==> src/rtl/stepper_multi_axis_pkg.sv <==
// Shared types and constants for the multi-axis step/direction generator.
package stepper_pkg;

  typedef enum logic [1:0] {AX_IDLE, AX_SETUP, AX_HIGH, AX_LOW} axis_state_t;

  localparam logic DIR_CW  = 1'b1;
  localparam logic DIR_CCW = 1'b0;

endpackage

==> src/rtl/stepper_multi_axis_if.sv <==
// Per-axis move command bus: valid/ready handshake with direction and step count.
interface stepper_multi_axis_if #(
  parameter int NUM_AXES = 3,
  parameter int STEP_W   = 16
);
  logic [NUM_AXES-1:0]        cmd_valid;
  logic [NUM_AXES-1:0]        cmd_ready;
  logic [NUM_AXES-1:0]        cmd_dir;
  logic [NUM_AXES*STEP_W-1:0] cmd_steps;

  modport master (output cmd_valid, output cmd_dir, output cmd_steps, input cmd_ready);
  modport slave  (input cmd_valid, input cmd_dir, input cmd_steps, output cmd_ready);
endinterface

==> src/rtl/stepper_axis.sv <==
// One stepper channel: DIR setup delay, fixed-rate STEP train, remaining-step and position counters.
//   state    | meaning
//   AX_IDLE  | ready for a command; done/aborted pulse in the first IDLE cycle after a move
//   AX_SETUP | DIR settled, waiting DIR_SETUP clocks before the first STEP rise
//   AX_HIGH  | STEP high for HALF_PERIOD clocks; position moved on entry
//   AX_LOW   | STEP low for HALF_PERIOD clocks; remaining decremented on the last clock
module stepper_axis
  import stepper_pkg::*;
#(
  parameter int STEP_W      = 16,
  parameter int POS_W       = 24,
  parameter int HALF_PERIOD = 50000,
  parameter int DIR_SETUP   = 100
) (
  input  logic              CLOCK_50,
  input  logic              reset_n,
  input  logic              cmd_valid_i,
  input  logic              cmd_dir_i,
  input  logic [STEP_W-1:0] cmd_steps_i,
  output logic              cmd_ready_o,
  input  logic              abort_i,
  input  logic              zero_pos_i,
  output logic              step_o,
  output logic              dir_o,
  output logic              busy_o,
  output logic              done_o,
  output logic              aborted_o,
  output logic [POS_W-1:0]  pos_o
);

  localparam int TMR_MAX = (HALF_PERIOD > DIR_SETUP) ? HALF_PERIOD : DIR_SETUP;
  localparam int TMR_W   = $clog2(TMR_MAX);
  localparam logic [TMR_W-1:0] HALF_LOAD  = TMR_W'(HALF_PERIOD - 1);
  localparam logic [TMR_W-1:0] SETUP_LOAD = TMR_W'(DIR_SETUP - 1);

  axis_state_t       state_q;
  logic [TMR_W-1:0]  timer_q;
  logic [STEP_W-1:0] rem_q;
  logic [POS_W-1:0]  pos_q, pos_d;
  logic              dir_q, step_q, done_q, aborted_q, abort_q;
  logic              last_step_d, enter_high_d;

  // A pending abort turns the current LOW into the last one; the HIGH in flight is never cut.
  always_comb begin
    last_step_d  = (rem_q == STEP_W'(1)) || abort_q || abort_i;
    enter_high_d = (timer_q == '0) &&
                   (((state_q == AX_SETUP) && !abort_i) ||
                    ((state_q == AX_LOW) && !last_step_d));
    pos_d = pos_q;
    if (zero_pos_i)        pos_d = '0;
    else if (enter_high_d) pos_d = (dir_q == DIR_CW) ? pos_q + POS_W'(1) : pos_q - POS_W'(1);
  end

  always_ff @(posedge CLOCK_50 or negedge reset_n) begin
    if (!reset_n) begin
      state_q   <= AX_IDLE;
      timer_q   <= '0;
      rem_q     <= '0;
      pos_q     <= '0;
      dir_q     <= DIR_CCW;
      step_q    <= 1'b0;
      done_q    <= 1'b0;
      aborted_q <= 1'b0;
      abort_q   <= 1'b0;
    end else begin
      done_q    <= 1'b0;
      aborted_q <= 1'b0;
      pos_q     <= pos_d;
      case (state_q)
        AX_IDLE: begin
          if (cmd_valid_i) begin
            dir_q   <= cmd_dir_i;
            rem_q   <= cmd_steps_i;
            abort_q <= 1'b0;
            if (cmd_steps_i == '0) begin
              done_q <= 1'b1;
            end else begin
              state_q <= AX_SETUP;
              timer_q <= SETUP_LOAD;
            end
          end
        end
        AX_SETUP: begin
          if (abort_i) begin
            state_q   <= AX_IDLE;
            done_q    <= 1'b1;
            aborted_q <= 1'b1;
          end else if (enter_high_d) begin
            state_q <= AX_HIGH;
            step_q  <= 1'b1;
            timer_q <= HALF_LOAD;
          end else begin
            timer_q <= timer_q - TMR_W'(1);
          end
        end
        AX_HIGH: begin
          if (abort_i) abort_q <= 1'b1;
          if (timer_q == '0) begin
            state_q <= AX_LOW;
            step_q  <= 1'b0;
            timer_q <= HALF_LOAD;
          end else begin
            timer_q <= timer_q - TMR_W'(1);
          end
        end
        AX_LOW: begin
          if (timer_q == '0) begin
            rem_q <= rem_q - STEP_W'(1);
            if (last_step_d) begin
              state_q   <= AX_IDLE;
              done_q    <= 1'b1;
              aborted_q <= abort_q | abort_i;
            end else begin
              state_q <= AX_HIGH;
              step_q  <= 1'b1;
              timer_q <= HALF_LOAD;
            end
          end else begin
            timer_q <= timer_q - TMR_W'(1);
            if (abort_i) abort_q <= 1'b1;
          end
        end
        default: state_q <= AX_IDLE;
      endcase
    end
  end

  assign cmd_ready_o = (state_q == AX_IDLE);
  assign busy_o      = (state_q != AX_IDLE);
  assign step_o      = step_q;
  assign dir_o       = dir_q;
  assign done_o      = done_q;
  assign aborted_o   = aborted_q;
  assign pos_o       = pos_q;

endmodule

==> src/rtl/stepper_multi_axis.sv <==
// N independent step/direction channels for A4988-class drivers; packs per-axis counts and positions.
module stepper_multi_axis
  import stepper_pkg::*;
#(
  parameter int NUM_AXES    = 3,
  parameter int STEP_W      = 16,
  parameter int POS_W       = 24,
  parameter int HALF_PERIOD = 50000,
  parameter int DIR_SETUP   = 100
) (
  input  logic                      CLOCK_50,
  input  logic                      reset_n,
  stepper_multi_axis_if.slave       cmd,
  input  logic [NUM_AXES-1:0]       abort,
  input  logic [NUM_AXES-1:0]       zero_pos,
  output logic [NUM_AXES-1:0]       step,
  output logic [NUM_AXES-1:0]       dir,
  output logic [NUM_AXES-1:0]       busy,
  output logic [NUM_AXES-1:0]       done,
  output logic [NUM_AXES-1:0]       aborted,
  output logic [NUM_AXES*POS_W-1:0] pos
);

  logic [NUM_AXES-1:0] ready_w;

  for (genvar i = 0; i < NUM_AXES; i++) begin : g_axis
    stepper_axis #(
      .STEP_W      (STEP_W),
      .POS_W       (POS_W),
      .HALF_PERIOD (HALF_PERIOD),
      .DIR_SETUP   (DIR_SETUP)
    ) u_axis (
      .CLOCK_50    (CLOCK_50),
      .reset_n     (reset_n),
      .cmd_valid_i (cmd.cmd_valid[i]),
      .cmd_dir_i   (cmd.cmd_dir[i]),
      .cmd_steps_i (cmd.cmd_steps[i*STEP_W +: STEP_W]),
      .cmd_ready_o (ready_w[i]),
      .abort_i     (abort[i]),
      .zero_pos_i  (zero_pos[i]),
      .step_o      (step[i]),
      .dir_o       (dir[i]),
      .busy_o      (busy[i]),
      .done_o      (done[i]),
      .aborted_o   (aborted[i]),
      .pos_o       (pos[i*POS_W +: POS_W])
    );
  end

  assign cmd.cmd_ready = ready_w;

endmodule

==> src/flat_wrapper.sv <==
// flat-port wrapper written by rule: the top's interface ports become plain ports
module stepper_multi_axis_flat import stepper_pkg::*;
#(
  parameter int NUM_AXES    = 3,
  parameter int STEP_W      = 16,
  parameter int POS_W       = 24,
  parameter int HALF_PERIOD = 50000,
  parameter int DIR_SETUP   = 100
)
  (CLOCK_50, reset_n, abort, zero_pos, step, dir, busy, done, aborted, pos, cmd_cmd_valid, cmd_cmd_dir, cmd_cmd_steps, cmd_cmd_ready);
  stepper_multi_axis_if #(.NUM_AXES(NUM_AXES), .STEP_W(STEP_W)) cmd_i ();
  input  logic CLOCK_50;
  input  logic reset_n;
  input  logic [NUM_AXES-1:0] abort;
  input  logic [NUM_AXES-1:0] zero_pos;
  output logic [NUM_AXES-1:0] step;
  output logic [NUM_AXES-1:0] dir;
  output logic [NUM_AXES-1:0] busy;
  output logic [NUM_AXES-1:0] done;
  output logic [NUM_AXES-1:0] aborted;
  output logic [NUM_AXES*POS_W-1:0] pos;
  input wire logic [$bits(cmd_i.cmd_valid)-1:0] cmd_cmd_valid;
  input wire logic [$bits(cmd_i.cmd_dir)-1:0] cmd_cmd_dir;
  input wire logic [$bits(cmd_i.cmd_steps)-1:0] cmd_cmd_steps;
  output wire logic [$bits(cmd_i.cmd_ready)-1:0] cmd_cmd_ready;
  assign cmd_i.cmd_valid = cmd_cmd_valid;
  assign cmd_i.cmd_dir = cmd_cmd_dir;
  assign cmd_i.cmd_steps = cmd_cmd_steps;
  assign cmd_cmd_ready = cmd_i.cmd_ready;
  stepper_multi_axis #(.NUM_AXES(NUM_AXES), .STEP_W(STEP_W), .POS_W(POS_W), .HALF_PERIOD(HALF_PERIOD), .DIR_SETUP(DIR_SETUP)) u_core (.CLOCK_50(CLOCK_50), .reset_n(reset_n), .cmd(cmd_i), .abort(abort), .zero_pos(zero_pos), .step(step), .dir(dir), .busy(busy), .done(done), .aborted(aborted), .pos(pos));
endmodule
==> config.mk <==
export PLATFORM = ihp-sg13g2
export DESIGN_NAME = stepper_multi_axis_flat
export DESIGN_NICKNAME = d
export VERILOG_FILES = /design/src/rtl/stepper_multi_axis_pkg.sv /design/src/rtl/stepper_multi_axis_if.sv /design/src/rtl/stepper_axis.sv /design/src/rtl/stepper_multi_axis.sv /design/src/flat_wrapper.sv
export SDC_FILE = /design/constraint.sdc
export NUM_CORES = 1
export LEC_CHECK = 0
export BUFFER_PORTS_ARGS = -buffer_cell sg13g2_buf_1
export CORE_ASPECT_RATIO = 1.5
export CORE_MARGIN = 25
export CORE_UTILIZATION = 55
export DETAILED_ROUTE_END_ITERATION = 12
export GPL_ROUTABILITY_DRIVEN = 0
export PLACE_DENSITY = 0.77
export SYNTH_ARGS = -nofsm -noshare
export SYNTH_HDL_FRONTEND = slang
export SYNTH_HIERARCHICAL = 1
export SYNTH_SLANG_ARGS = --single-unit
==> constraint.sdc <==
create_clock -name CLOCK_50 -period 2.02 [get_ports CLOCK_50]
set_input_delay 0.202 -clock CLOCK_50 [delete_from_list [all_inputs] [get_ports CLOCK_50]]
set_output_delay 0.202 -clock CLOCK_50 [all_outputs]
set_load 0.03 [all_outputs]
==> results of run 1 <==
==> worst max path at each step <==
stage | endpoint | slack [ns] | depth (start not counted)
after detailed placement | u_core/g_axis[0].u_axis/pos_o[20] | 0.17 | 6
final | u_core/g_axis[0].u_axis/pos_o[20] | 0.14 | 6
after global routing | u_core/g_axis[0].u_axis/pos_o[12] | 0.009 | 6
after global placement | u_core/g_axis[0].u_axis/pos_o[20] | 0.29 | 6
after CTS | u_core/g_axis[0].u_axis/pos_o[20] | 0.16 | 6
after floorplan | u_core/g_axis[1].u_axis/timer_q[4] | 0.43 | 8
==> registers in the layout, indices dropped and copies added, names as in the netlist <==
name                            count
u_core/g_axis.u_axis/done_o         3
u_core/g_axis.u_axis/aborted_o      3
u_core/g_axis.u_axis/step_o         3
u_core/g_axis.u_axis/timer_q       48
u_core/g_axis.u_axis/dir_o          3
u_core/g_axis.u_axis/abort_q        3
u_core/g_axis.u_axis/rem_q         48
u_core/g_axis.u_axis/pos_o         72
u_core/g_axis.u_axis/state_q        6
==> Yosys cell counts <==
| master | n | area share, % |
|---|---|---|
| sg13g2_nor2b_1 | 25 | 0.99 |
| sg13g2_and4_1 | 11 | 0.69 |
| sg13g2_nand4_1 | 40 | 1.9 |
| sg13g2_nor4_2 | 11 | 1.0 |
| sg13g2_nand3b_1 | 13 | 0.72 |
| sg13g2_dfrbpq_1 | 189 | 40 |
| sg13g2_buf_2 | 24 | 0.95 |
| sg13g2_nor3_2 | 4 | 0.28 |
| sg13g2_a21oi_2 | 5 | 0.32 |
| sg13g2_nor3_1 | 71 | 2.8 |
| sg13g2_mux2_1 | 32 | 2.5 |
| sg13g2_or2_1 | 21 | 0.83 |
| sg13g2_nor2_2 | 1 | 0.047 |
| sg13g2_o21ai_1 | 209 | 8.2 |
| sg13g2_buf_4 | 12 | 0.76 |
| sg13g2_inv_1 | 79 | 1.9 |
| sg13g2_nand2_1 | 84 | 2.7 |
| sg13g2_or4_1 | 20 | 1.3 |
| sg13g2_a21oi_1 | 139 | 5.5 |
| sg13g2_xnor2_1 | 20 | 1.3 |
| sg13g2_xor2_1 | 7 | 0.44 |
| sg13g2_and3_1 | 14 | 0.77 |
| sg13g2_nand3_1 | 60 | 2.4 |
| sg13g2_nor4_1 | 47 | 2.2 |
| sg13g2_a21o_1 | 27 | 1.5 |
| sg13g2_nand2_2 | 2 | 0.095 |
| sg13g2_nand2b_2 | 1 | 0.063 |
| sg13g2_and2_1 | 50 | 2.0 |
| sg13g2_or3_1 | 46 | 2.5 |
| sg13g2_nand2b_1 | 22 | 0.87 |
| sg13g2_a22oi_1 | 53 | 2.5 |
| sg13g2_nor2_1 | 144 | 4.5 |
| sg13g2_buf_1 | 108 | 3.4 |
| sg13g2_a221oi_1 | 14 | 0.88 |
| sg13g2_buf_8 | 9 | 0.92 |
==> power by group through the flow <==
stage               Clock [mW]  Combinational (mW)  Sequential (mW)
floorplan                    0                1.50             5.97
global placement             0                1.84             6.06
detailed placement           0                1.89             6.08
CTS                       3.58                1.91             6.03
global route              3.75                2.16             6.08
finish                    3.54                1.93             6.04
==> metrics by stage <==
| stage | std cells | power (mW) | instance area (sq um) |
|---|---|---|---|
| CTS | 1819 | 11.5 | 25400 |
| global placement | 1767 | 7.90 | 23900 |
| finish | 1822 | 11.5 | 25400 |
| global route | 1822 | 12.0 | 25400 |
| detailed placement | 1767 | 7.97 | 23900 |
| floorplan | 1614 | 7.48 | 23000 |
==> routing by layer <==
metal / wire length (um) / part of all wire [%] / vias up
Metal1: - / - / 6310
Metal5: 10 / 0.020 / -
Metal3: 20500 / 41 / 552
Metal2: 26000 / 53 / 5823
Metal4: 2990 / 6.1 / 6
==> final cells by class <==
class	instances	area [sq um]	share of cell area, %
clock buffers	49	1500	5.91
clock inverters	3	16.3	0.0642
inverters	79	430	1.69
multi-input cells	1193	11900	46.8
flip-flops and latches	189	9260	36.4
repair buffers	309	2320	9.12
==> cells by family (layout without fill, tap and decap cells) <==
kind of cell | after synthesis | count (layout)
multiplexers | 32 | 32
AO/OA/AOI/OAI | 447 | 447
flip-flops | 189 | 189
AND/OR/NAND/NOR | 687 | 687
buffers and inverters | 232 | 440
XOR/XNOR | 27 | 27
==> critical path, delay by kind of cell (launching register included) <==
kind	cells	cell delay, ns
compound gates	1	0.12
flops	1	0.21
mux	1	0.15
simple gates	4	1.28
==> reports/results.tsv, run 1 <==
stage	metric	value	unit
outcome	run_status	finished with violations	
outcome	violations_in_the_final_reports	max-fanout violations	
final_layout	antenna_cells	0	
sta	worst_slew_margin_rel	81.8	%
logic_synthesis	synth_comb_area_leader	simple AND/OR/NAND/NOR gates	
final_layout	syn2layout_area_growth	10.7	%
clock_network	tritoncts.num_buffers	49	
sta	max_clock_freq	532	MHz
die	start_util	56.3	%
critical_path	critical_path_peak_fanout	7	
detailed_routing	vias_per_cell	6.97	
die	floorplan.rows	65	
final_layout	final.fill_count	2181	
final_layout	nNetsFinal	1883	
logic_synthesis	synth_compound_area_share	18.9	%
logic_synthesis	yosys.cell_types.count	35	
logic_synthesis	synth_xor_area_share	1.70	%
clock_network	post_cts_hold_buffer_count	0	
critical_path	worst_path_largest_cell_delay	0.34	ns
pwr	p_leak	1090	nW
sta	worst_hold_slack_across_all_endpoints	0.0211	ns
critical_path	cp_slowest_cell	sg13g2_nand3_1	
logic_synthesis	post_synth_and_or_nand_nor_area_fraction	28.7	%
placement	place.detailed.hpwl	39.1	mm
clock_network	clk_transition_reported_paths	0.03	ns
sta	drv_fanout	1	
pwr	internal_power	8.76	mW
pwr	power-per-cell-area	452	nW/um^2
clock_network	cts_setup_buffers	0	
detailed_routing	vias	12700	
logic_synthesis	synthMuxAreaShare	2.53	%
critical_path	cp-end-kind	flip-flop	
critical_path	rr_endpoint	u_core/g_axis[0].u_axis/pos_o[20]	
pwr	power.share.combinational	16.8	%
worst_hold_path	min_to	u_core/g_axis[1].u_axis/dir_o	
worst_hold_path	min-delay-start	cmd_cmd_dir[1]	
critical_path	critical_path.reg2reg.startpoint	u_core/g_axis[0].u_axis/timer_q[0]	
die	num_io_pins	152	
detailed_routing	drt-initial-drc-count	1011	
critical_path	critPathLaunch	u_core/g_axis[0].u_axis/timer_q[0]	
global_routing	grt-busiest-layer	Metal2	
sta	worst_slew_pin_slew	0.458	ns
worst_hold_path	hold_path_class	input pin to flip-flop	
critical_path	critical_path_class	flip-flop to flip-flop	
critical_path	worstSetupStartpointType	flip-flop	
global_routing	track_usage	9.91	%
placement	post-place-ws	0.174	ns
critical_path	worst_setup_slack_for_register_to_register_paths	0.14	ns
logic_synthesis	syn_avg_cell_area	14.2	sq um
sta	fin_worst_skew	0.0140	ns
clock_network	clock_tree.htree_level_count	5	
sta	timing.setup.tns	0	ns
job	cap_viol_max_count	0	
die	die_area	65200	sq um
global_routing	grt_remaining_overflow	0	
pwr	clock_power_share	30.7	%
pwr	max-vdd-ir-drop	17000	uV
final_layout	most_frequent_cells_in_the_layout	sg13g2_buf_1 (294), sg13g2_o21ai_1 (209), sg13g2_dfrbpq_1 (189)	
detailed_routing	post_drt_antenna_nets	0	
pwr	p_seq_share	52.5	%
detailed_routing	detail_route.wl_per_cell	27.1	um
clock_network	postCtsResizedCells	0	
die	core_region_area	40800	sq um
detailed_routing	drt_first_pass_iters	5	
die	die_width	217	um
critical_path	crit_path_cell_trace	or4_1 > nor4_2 > nand3_1 > nor2_1 > o21ai_1 > mux2_1	
global_routing	first_global_vias	12100	
logic_synthesis	post_synth_net_total	1676	
sta	finalWorstSetupSlack	0.141	ns
die	num_tap_cells	0	
logic_synthesis	synthesized_netlist_cell_count	1614	
worst_hold_path	min_delay_path_depth	2	
clock_network	clkLatencyLatePin	0.38	ns
global_routing	grt_start_max_net_pins	17	
critical_path	worstPathRequired	2.28	ns
sta	drv_slew	0	
sta	finalSetupViolCount	0	
sta	post-route-min-period	1.88	ns
final_layout	layout.cells.most_common	sg13g2_buf_1	
pwr	p_sw	2.74	mW
logic_synthesis	synth_seq_cells	189	
detailed_routing	routed_wl	49.5	mm
final_layout	layout-drive-gt1-share	4.67	%
clock_network	root_buffer	sg13g2_buf_8	
final_layout	post-route-util	62.4	%
sta	finalCritPeriodShare	93.0	%
logic_synthesis	ys_seq_area_share	40.3	%
global_routing	globalRoutemetal2Util	26.5	%
logic_synthesis	ys.warnings.count	7	
global_routing	grt_antenna_before_repair	0	
global_routing	grt_use_metal4	0.486	%
clock_network	clock_sink_count	189	
sta	grt_setup_unrepaired	no	
pwr	switching_portion_of_total_power	23.8	%
placement	portBuffers	151	
sta	timing.final.hold_violations	0	
logic_synthesis	syn-cell-area	23000	sq um
critical_path	reg2reg_depth	6	
clock_network	tritoncts_clock_tree	done	
die	chipHeight	300	um
detailed_routing	drt_drc_violations_left	0	
global_routing	first_pass_grt_wire_length	78.4	mm
critical_path	cp_data_arrival_time	2.14	ns
global_routing	use_metal3	14.2	%
clock_network	clock_tree.buffer_depth	3	
Power figures use the tool's default switching activity.
==> run 2, diff against run 1 <==
- CORE_UTILIZATION: 55 -> 50
- PLACE_DENSITY: 0.77 -> 0.71
==> run 2 against run 1 <==
The flow still finishes with violations (max-fanout violations). Total power fell by 0.19%. Non-clock buffer count rose by 2. Critical path type unchanged. Critical endpoint is now u_core/g_axis[0].u_axis/pos_o[9]. Highest routed layer is now Metal4. Clock-buffer cell count did not move.
==> reports/results.tsv, run 2 (same netlist as run 1, synthesis figures left out) <==
stage	metric	value	unit
critical_path	critical_path_peak_fanout	7	
clock_network	clock_tree.htree_level_count	5	
final_layout	layout.cells.most_common	sg13g2_buf_1	
critical_path	critPathLaunch	u_core/g_axis[0].u_axis/timer_q[0]	
critical_path	cp_data_arrival_time	2.02	ns
placement	place.detailed.hpwl	38.8	mm
clock_network	tritoncts.num_buffers	49	
final_layout	sequential_cell_area	9260	sq um
clock_network	tritoncts_clock_tree	done	
detailed_routing	vias_per_cell	6.88	
global_routing	first_pass_grt_wire_length	78.4	mm
detailed_routing	drt_drc_violations_left	0	
critical_path	cp-end-kind	flip-flop	
die	num_io_pins	152	
critical_path	worst_path_largest_cell_delay	0.31	ns
global_routing	globalRoutemetal2Util	23.9	%
die	core_region_area	45400	sq um
placement	post-place-ws	0.244	ns
die	num_tap_cells	0	
clock_network	clock_tree.buffer_depth	3	
sta	drv_slew	0	
clock_network	postCtsResizedCells	0	
pwr	max-vdd-ir-drop	7150	uV
critical_path	reg2reg_depth	8	
placement	portBuffers	151	
clock_network	clkLatencyLatePin	0.38	ns
global_routing	grt_remaining_overflow	0	
job	cap_viol_max_count	0	
die	floorplan.rows	69	
critical_path	worstPathRequired	2.26	ns
detailed_routing	detail_route.wl_per_cell	27.0	um
die	die_width	225	um
final_layout	post-route-util	56.0	%
critical_path	critical_path.reg2reg.startpoint	u_core/g_axis[0].u_axis/timer_q[0]	
sta	worst_slew_margin_rel	83.7	%
critical_path	rr_endpoint	u_core/g_axis[0].u_axis/pos_o[9]	
sta	finalCritPeriodShare	87.9	%
die	start_util	50.6	%
clock_network	clock_sink_count	189	
clock_network	clk_transition_reported_paths	0.03	ns
global_routing	track_usage	9.17	%
final_layout	syn2layout_area_growth	10.7	%
critical_path	cp_slowest_cell	sg13g2_or4_1	
global_routing	grt_start_max_net_pins	17	
critical_path	worst_setup_slack_for_register_to_register_paths	0.24	ns
global_routing	grt_use_metal4	0.0929	%
pwr	p_leak	1380	nW
global_routing	grt-busiest-layer	Metal2	
detailed_routing	drt-initial-drc-count	745	
final_layout	largest_register_ffs	72	
sta	finalWorstSetupSlack	0.244	ns
final_layout	layout-drive-gt1-share	4.33	%
global_routing	use_metal3	13.8	%
detailed_routing	drt_first_pass_iters	5	
global_routing	first_global_vias	12100	
sta	finalSetupViolCount	0	
detailed_routing	vias	12600	
final_layout	antenna_cells	0	
clock_network	cts_setup_buffers	0	
sta	max_clock_freq	563	MHz
final_layout	final.fill_count	2541	
sta	fin_worst_skew	0.00664	ns
critical_path	critPathTopFamily	simple AND/OR/NAND/NOR gates	
placement	placedCellCount	1770	
pwr	power-per-cell-area	451	nW/um^2
die	chipHeight	313	um
critical_path	crit_path_cell_trace	or4_1 > or4_1 > nor3_2 > nand2b_1 > buf_8 > buf_1 > or3_1 > a21oi_1	
critical_path	total_buffers_and_inverters_traversed_by_the_critical_path	2	
die	die_area	70400	sq um
sta	timing.setup.tns	0	ns
worst_hold_path	min-delay-start	cmd_cmd_dir[1]	
clock_network	root_buffer	sg13g2_buf_8	
detailed_routing	post_drt_antenna_nets	0	
sta	timing.final.hold_violations	0	
sta	drv_fanout	1	
final_layout	multi_input_comb_area	11900	sq um
critical_path	critical_path_class	flip-flop to flip-flop	
global_routing	grt_antenna_before_repair	0	
worst_hold_path	min_to	u_core/g_axis[1].u_axis/dir_o	
worst_hold_path	hold_path_class	input pin to flip-flop	
critical_path	cp_common_cell	sg13g2_or4_1	
clock_network	post_cts_hold_buffer_count	1	
detailed_routing	routed_wl	49.3	mm
outcome	violations_in_the_final_reports	max-fanout violations	
sta	grt_setup_unrepaired	no	
outcome	run_status	finished with violations	
final_layout	most_frequent_cells_in_the_layout	sg13g2_buf_1 (303), sg13g2_o21ai_1 (209), sg13g2_dfrbpq_1 (189)	
worst_hold_path	min_delay_path_depth	2	
final_layout	layoutNonFillerInstCount	1824	
sta	worst_slew_pin_slew	0.409	ns
final_layout	nNetsFinal	1885	
critical_path	worstSetupStartpointType	flip-flop	
sta	post-route-min-period	1.78	ns
## run 2: cell types whose count changed in the layout (fill, tap and decap cells not counted), sizes merged
cell | before | now
buf | 355 | 358
dlygate4sd3 | 3 | 2
## run 2: report_power, final
part / internal, mW / switching [mW]
Sequential: 5.72 / 0.317
Combinational: 0.697 / 1.24
Clock: 2.35 / 1.16
Total: 8.77 / 2.71
## run 2: how the worst max path moves through the flow
| stage | endpoint | depth (start not counted) | slack, ns |
|---|---|---|---|
| 5_1_grt | u_core/g_axis[0].u_axis/pos_o[5] | 8 | 0.08 |
| 4_1_cts | u_core/g_axis[0].u_axis/pos_o[9] | 8 | 0.21 |
| 2_1_floorplan | u_core/g_axis[1].u_axis/timer_q[4] | 8 | 0.43 |
| 3_3_place_gp | u_core/g_axis[0].u_axis/pos_o[10] | 8 | 0.28 |
| 6_report | u_core/g_axis[0].u_axis/pos_o[9] | 8 | 0.24 |
| 3_5_place_dp | u_core/g_axis[0].u_axis/pos_o[9] | 8 | 0.24 |
## run 2: area by class of cell
| cell class | count | area share (%) |
|---|---|---|
| sequential | 189 | 36.4 |
| clock inverter | 3 | 0.0642 |
| timing repair buffer | 311 | 9.12 |
| multi-input combinational | 1193 | 46.8 |
| clock buffer | 49 | 5.91 |
| inverter | 79 | 1.69 |
## run 2: routing by layer
| metal | up-vias | wire (um) |
|---|---|---|
| Metal3 | 400 | 21300 |
| Metal5 | - | 0 |
| Metal4 | 0 | 1820 |
| Metal1 | 6300 | - |
| Metal2 | 5857 | 26200 |
## run 2: worst register-to-register path, stage delays in order (launching register included)
cell,delay (ns)
sg13g2_dfrbpq_1,0.21
sg13g2_or4_1,0.31
sg13g2_or4_1,0.29
sg13g2_nor3_2,0.11
sg13g2_nand2b_1,0.21
sg13g2_buf_8,0.14
sg13g2_buf_1,0.12
sg13g2_or3_1,0.16
sg13g2_a21oi_1,0.08
## run 2: metrics by stage
| stage | hold WS [ns] | cell area [sq um] | power (mW) |
|---|---|---|---|
| global route | 0.00205 | 25400 | 12.0 |
| CTS | 0.00406 | 25400 | 11.5 |
| global placement | 0.282 | 23900 | 7.91 |
| floorplan | 0.268 | 23000 | 7.48 |
| finish | 0.0301 | 25400 | 11.5 |
| detailed placement | 0.288 | 23900 | 7.97 |
==> run 3, diff against run 2 <==
- clock period: 2.02 -> 2.16 ns (I/O delays scaled with it)
==> run 3 against run 2 <==
The run still ends with max-fanout violations unresolved. Register-to-register slack improved by 0.07 ns. Cell count down 0.60%. Worst setup slack gained 0.066 ns. Largest cell class unchanged.
==> reports/results.tsv, run 3 (same netlist as run 1, synthesis figures left out) <==
stage	metric	value	unit
sta	grt_setup_unrepaired	no	
clock_network	clock_tree.htree_level_count	5	
clock_network	tritoncts_clock_tree	done	
critical_path	worstPathRequired	2.42	ns
global_routing	grt_start_max_net_pins	17	
placement	placedCellCount	1759	
sta	timing.setup.tns	0	ns
detailed_routing	routed_wl	48.6	mm
critical_path	worstSetupStartpointType	flip-flop	
worst_hold_path	hold_path_class	input pin to flip-flop	
global_routing	first_pass_grt_wire_length	77.9	mm
detailed_routing	post_drt_antenna_nets	0	
detailed_routing	detail_route.wl_per_cell	26.8	um
sta	post-route-min-period	1.85	ns
sta	finalCritPeriodShare	85.6	%
detailed_routing	drt_first_pass_iters	5	
sta	finalSetupViolCount	0	
critical_path	cp_data_arrival_time	2.11	ns
die	start_util	50.6	%
final_layout	multi_input_comb_area	11900	sq um
sta	drv_slew	0	
outcome	violations_in_the_final_reports	max-fanout violations	
worst_hold_path	min_to	u_core/g_axis[1].u_axis/pos_o[13]	
die	core_region_area	45400	sq um
clock_network	postCtsResizedCells	0	
global_routing	track_usage	9.10	%
final_layout	antenna_cells	0	
critical_path	rr_endpoint	u_core/g_axis[2].u_axis/pos_o[21]	
die	num_io_pins	152	
final_layout	layout-drive-gt1-share	4.30	%
worst_hold_path	min-delay-start	zero_pos[1]	
global_routing	grt_antenna_before_repair	0	
worst_hold_path	min_delay_path_depth	2	
clock_network	clkLatencyLatePin	0.38	ns
critical_path	worst_setup_slack_for_register_to_register_paths	0.31	ns
die	chipHeight	313	um
die	floorplan.rows	69	
sta	fin_worst_skew	0.00673	ns
final_layout	largest_register_ffs	72	
detailed_routing	drt-initial-drc-count	781	
critical_path	cp-end-kind	flip-flop	
pwr	max-vdd-ir-drop	12200	uV
detailed_routing	vias	12500	
global_routing	first_global_vias	12000	
placement	place.detailed.hpwl	38.2	mm
final_layout	layout.cells.most_common	sg13g2_buf_1	
die	num_tap_cells	0	
sta	worst_slew_margin_rel	82.3	%
die	die_width	225	um
detailed_routing	drt_drc_violations_left	0	
final_layout	final.fill_count	2561	
global_routing	grt_remaining_overflow	0	
clock_network	root_buffer	sg13g2_buf_8	
clock_network	clock_sink_count	189	
critical_path	critical_path_class	flip-flop to flip-flop	
sta	worst_slew_pin_slew	0.443	ns
sta	worst_hold_slack_across_all_endpoints	0.0597	ns
clock_network	cts_setup_buffers	0	
sta	drv_fanout	1	
pwr	power-per-cell-area	423	nW/um^2
die	die_area	70400	sq um
critical_path	critical_path_peak_fanout	8	
critical_path	critical_path.reg2reg.startpoint	u_core/g_axis[2].u_axis/rem_q[4]	
clock_network	clk_transition_reported_paths	0.03	ns
critical_path	reg2reg_depth	7	
sta	max_clock_freq	541	MHz
job	cap_viol_max_count	0	
final_layout	layoutNonFillerInstCount	1813	
final_layout	sequential_cell_area	9260	sq um
outcome	run_status	finished with violations	
detailed_routing	vias_per_cell	6.89	
clock_network	clock_tree.buffer_depth	3	
pwr	p_leak	1380	nW
final_layout	most_frequent_cells_in_the_layout	sg13g2_buf_1 (293), sg13g2_o21ai_1 (209), sg13g2_dfrbpq_1 (189)	
final_layout	syn2layout_area_growth	10.3	%
placement	portBuffers	151	
clock_network	tritoncts.num_buffers	49	
sta	timing.final.hold_violations	0	
final_layout	nNetsFinal	1874	
-- run 3: layer usage --
metal | wire length (um) | track usage (%) | vias up
Metal1 | - | - | 6288
Metal2 | 25800 | 23.9 | 5796
Metal3 | 21000 | 13.6 | 398
Metal4 | 1770 | 0.0619 | 6
Metal5 | 47 | 0 | -
-- run 3: worst max path at each step --
stage / from / end / slack (ns) / cells past startpoint
2_1_floorplan: u_core/g_axis[1].u_axis/state_q[1] / u_core/g_axis[1].u_axis/timer_q[4] / 0.57 / 8
3_3_place_gp: u_core/g_axis[0].u_axis/timer_q[0] / u_core/g_axis[0].u_axis/pos_o[23] / 0.37 / 7
3_5_place_dp: u_core/g_axis[2].u_axis/rem_q[4] / u_core/g_axis[2].u_axis/pos_o[21] / 0.32 / 7
4_1_cts: u_core/g_axis[2].u_axis/rem_q[4] / u_core/g_axis[2].u_axis/pos_o[21] / 0.32 / 7
5_1_grt: u_core/g_axis[2].u_axis/rem_q[4] / u_core/g_axis[2].u_axis/pos_o[8] / 0.20 / 7
6_report: u_core/g_axis[2].u_axis/rem_q[4] / u_core/g_axis[2].u_axis/pos_o[21] / 0.31 / 7
-- run 3: critical path: stages, from the launching register on --
cell	delay [ns]
sg13g2_dfrbpq_1	0.21
sg13g2_nor4_2	0.24
sg13g2_nand4_1	0.21
sg13g2_o21ai_1	0.35
sg13g2_a21o_1	0.31
sg13g2_buf_1	0.21
sg13g2_nor2_1	0.08
sg13g2_mux2_1	0.13
-- run 3: final cells by class --
class                   instances  area share [%]
multi-input cells            1193            47.0
flip-flops and latches        189            36.5
repair buffers                300            8.78
clock buffers                  49            5.93
inverters                      79            1.70
clock inverters                 3          0.0644
-- run 3: report_power, final --
group	switching [mW]	internal, mW	total, mW
combinational	1.13	0.644	1.78
clock	1.10	2.20	3.30
sequential	0.300	5.34	5.64
total	2.53	8.19	10.7
-- run 3: stage by stage --
step	power (mW)	instance area (sq um)	setup slack, ns	util (%)
after floorplan	6.99	23000	0.572	-
after global placement	7.38	23800	0.371	52.4
after detailed placement	7.43	23800	0.324	52.4
after CTS	10.7	25300	0.319	55.7
after global routing	11.2	25300	0.201	55.8
final	10.7	25300	0.310	55.8
-- run 3: timing repair --
action | 4_1_cts | 5_1_grt
hold endpoints to repair | 1 | 1
hold buffers | 1 | 1
setup endpoints to repair | 0 | 0
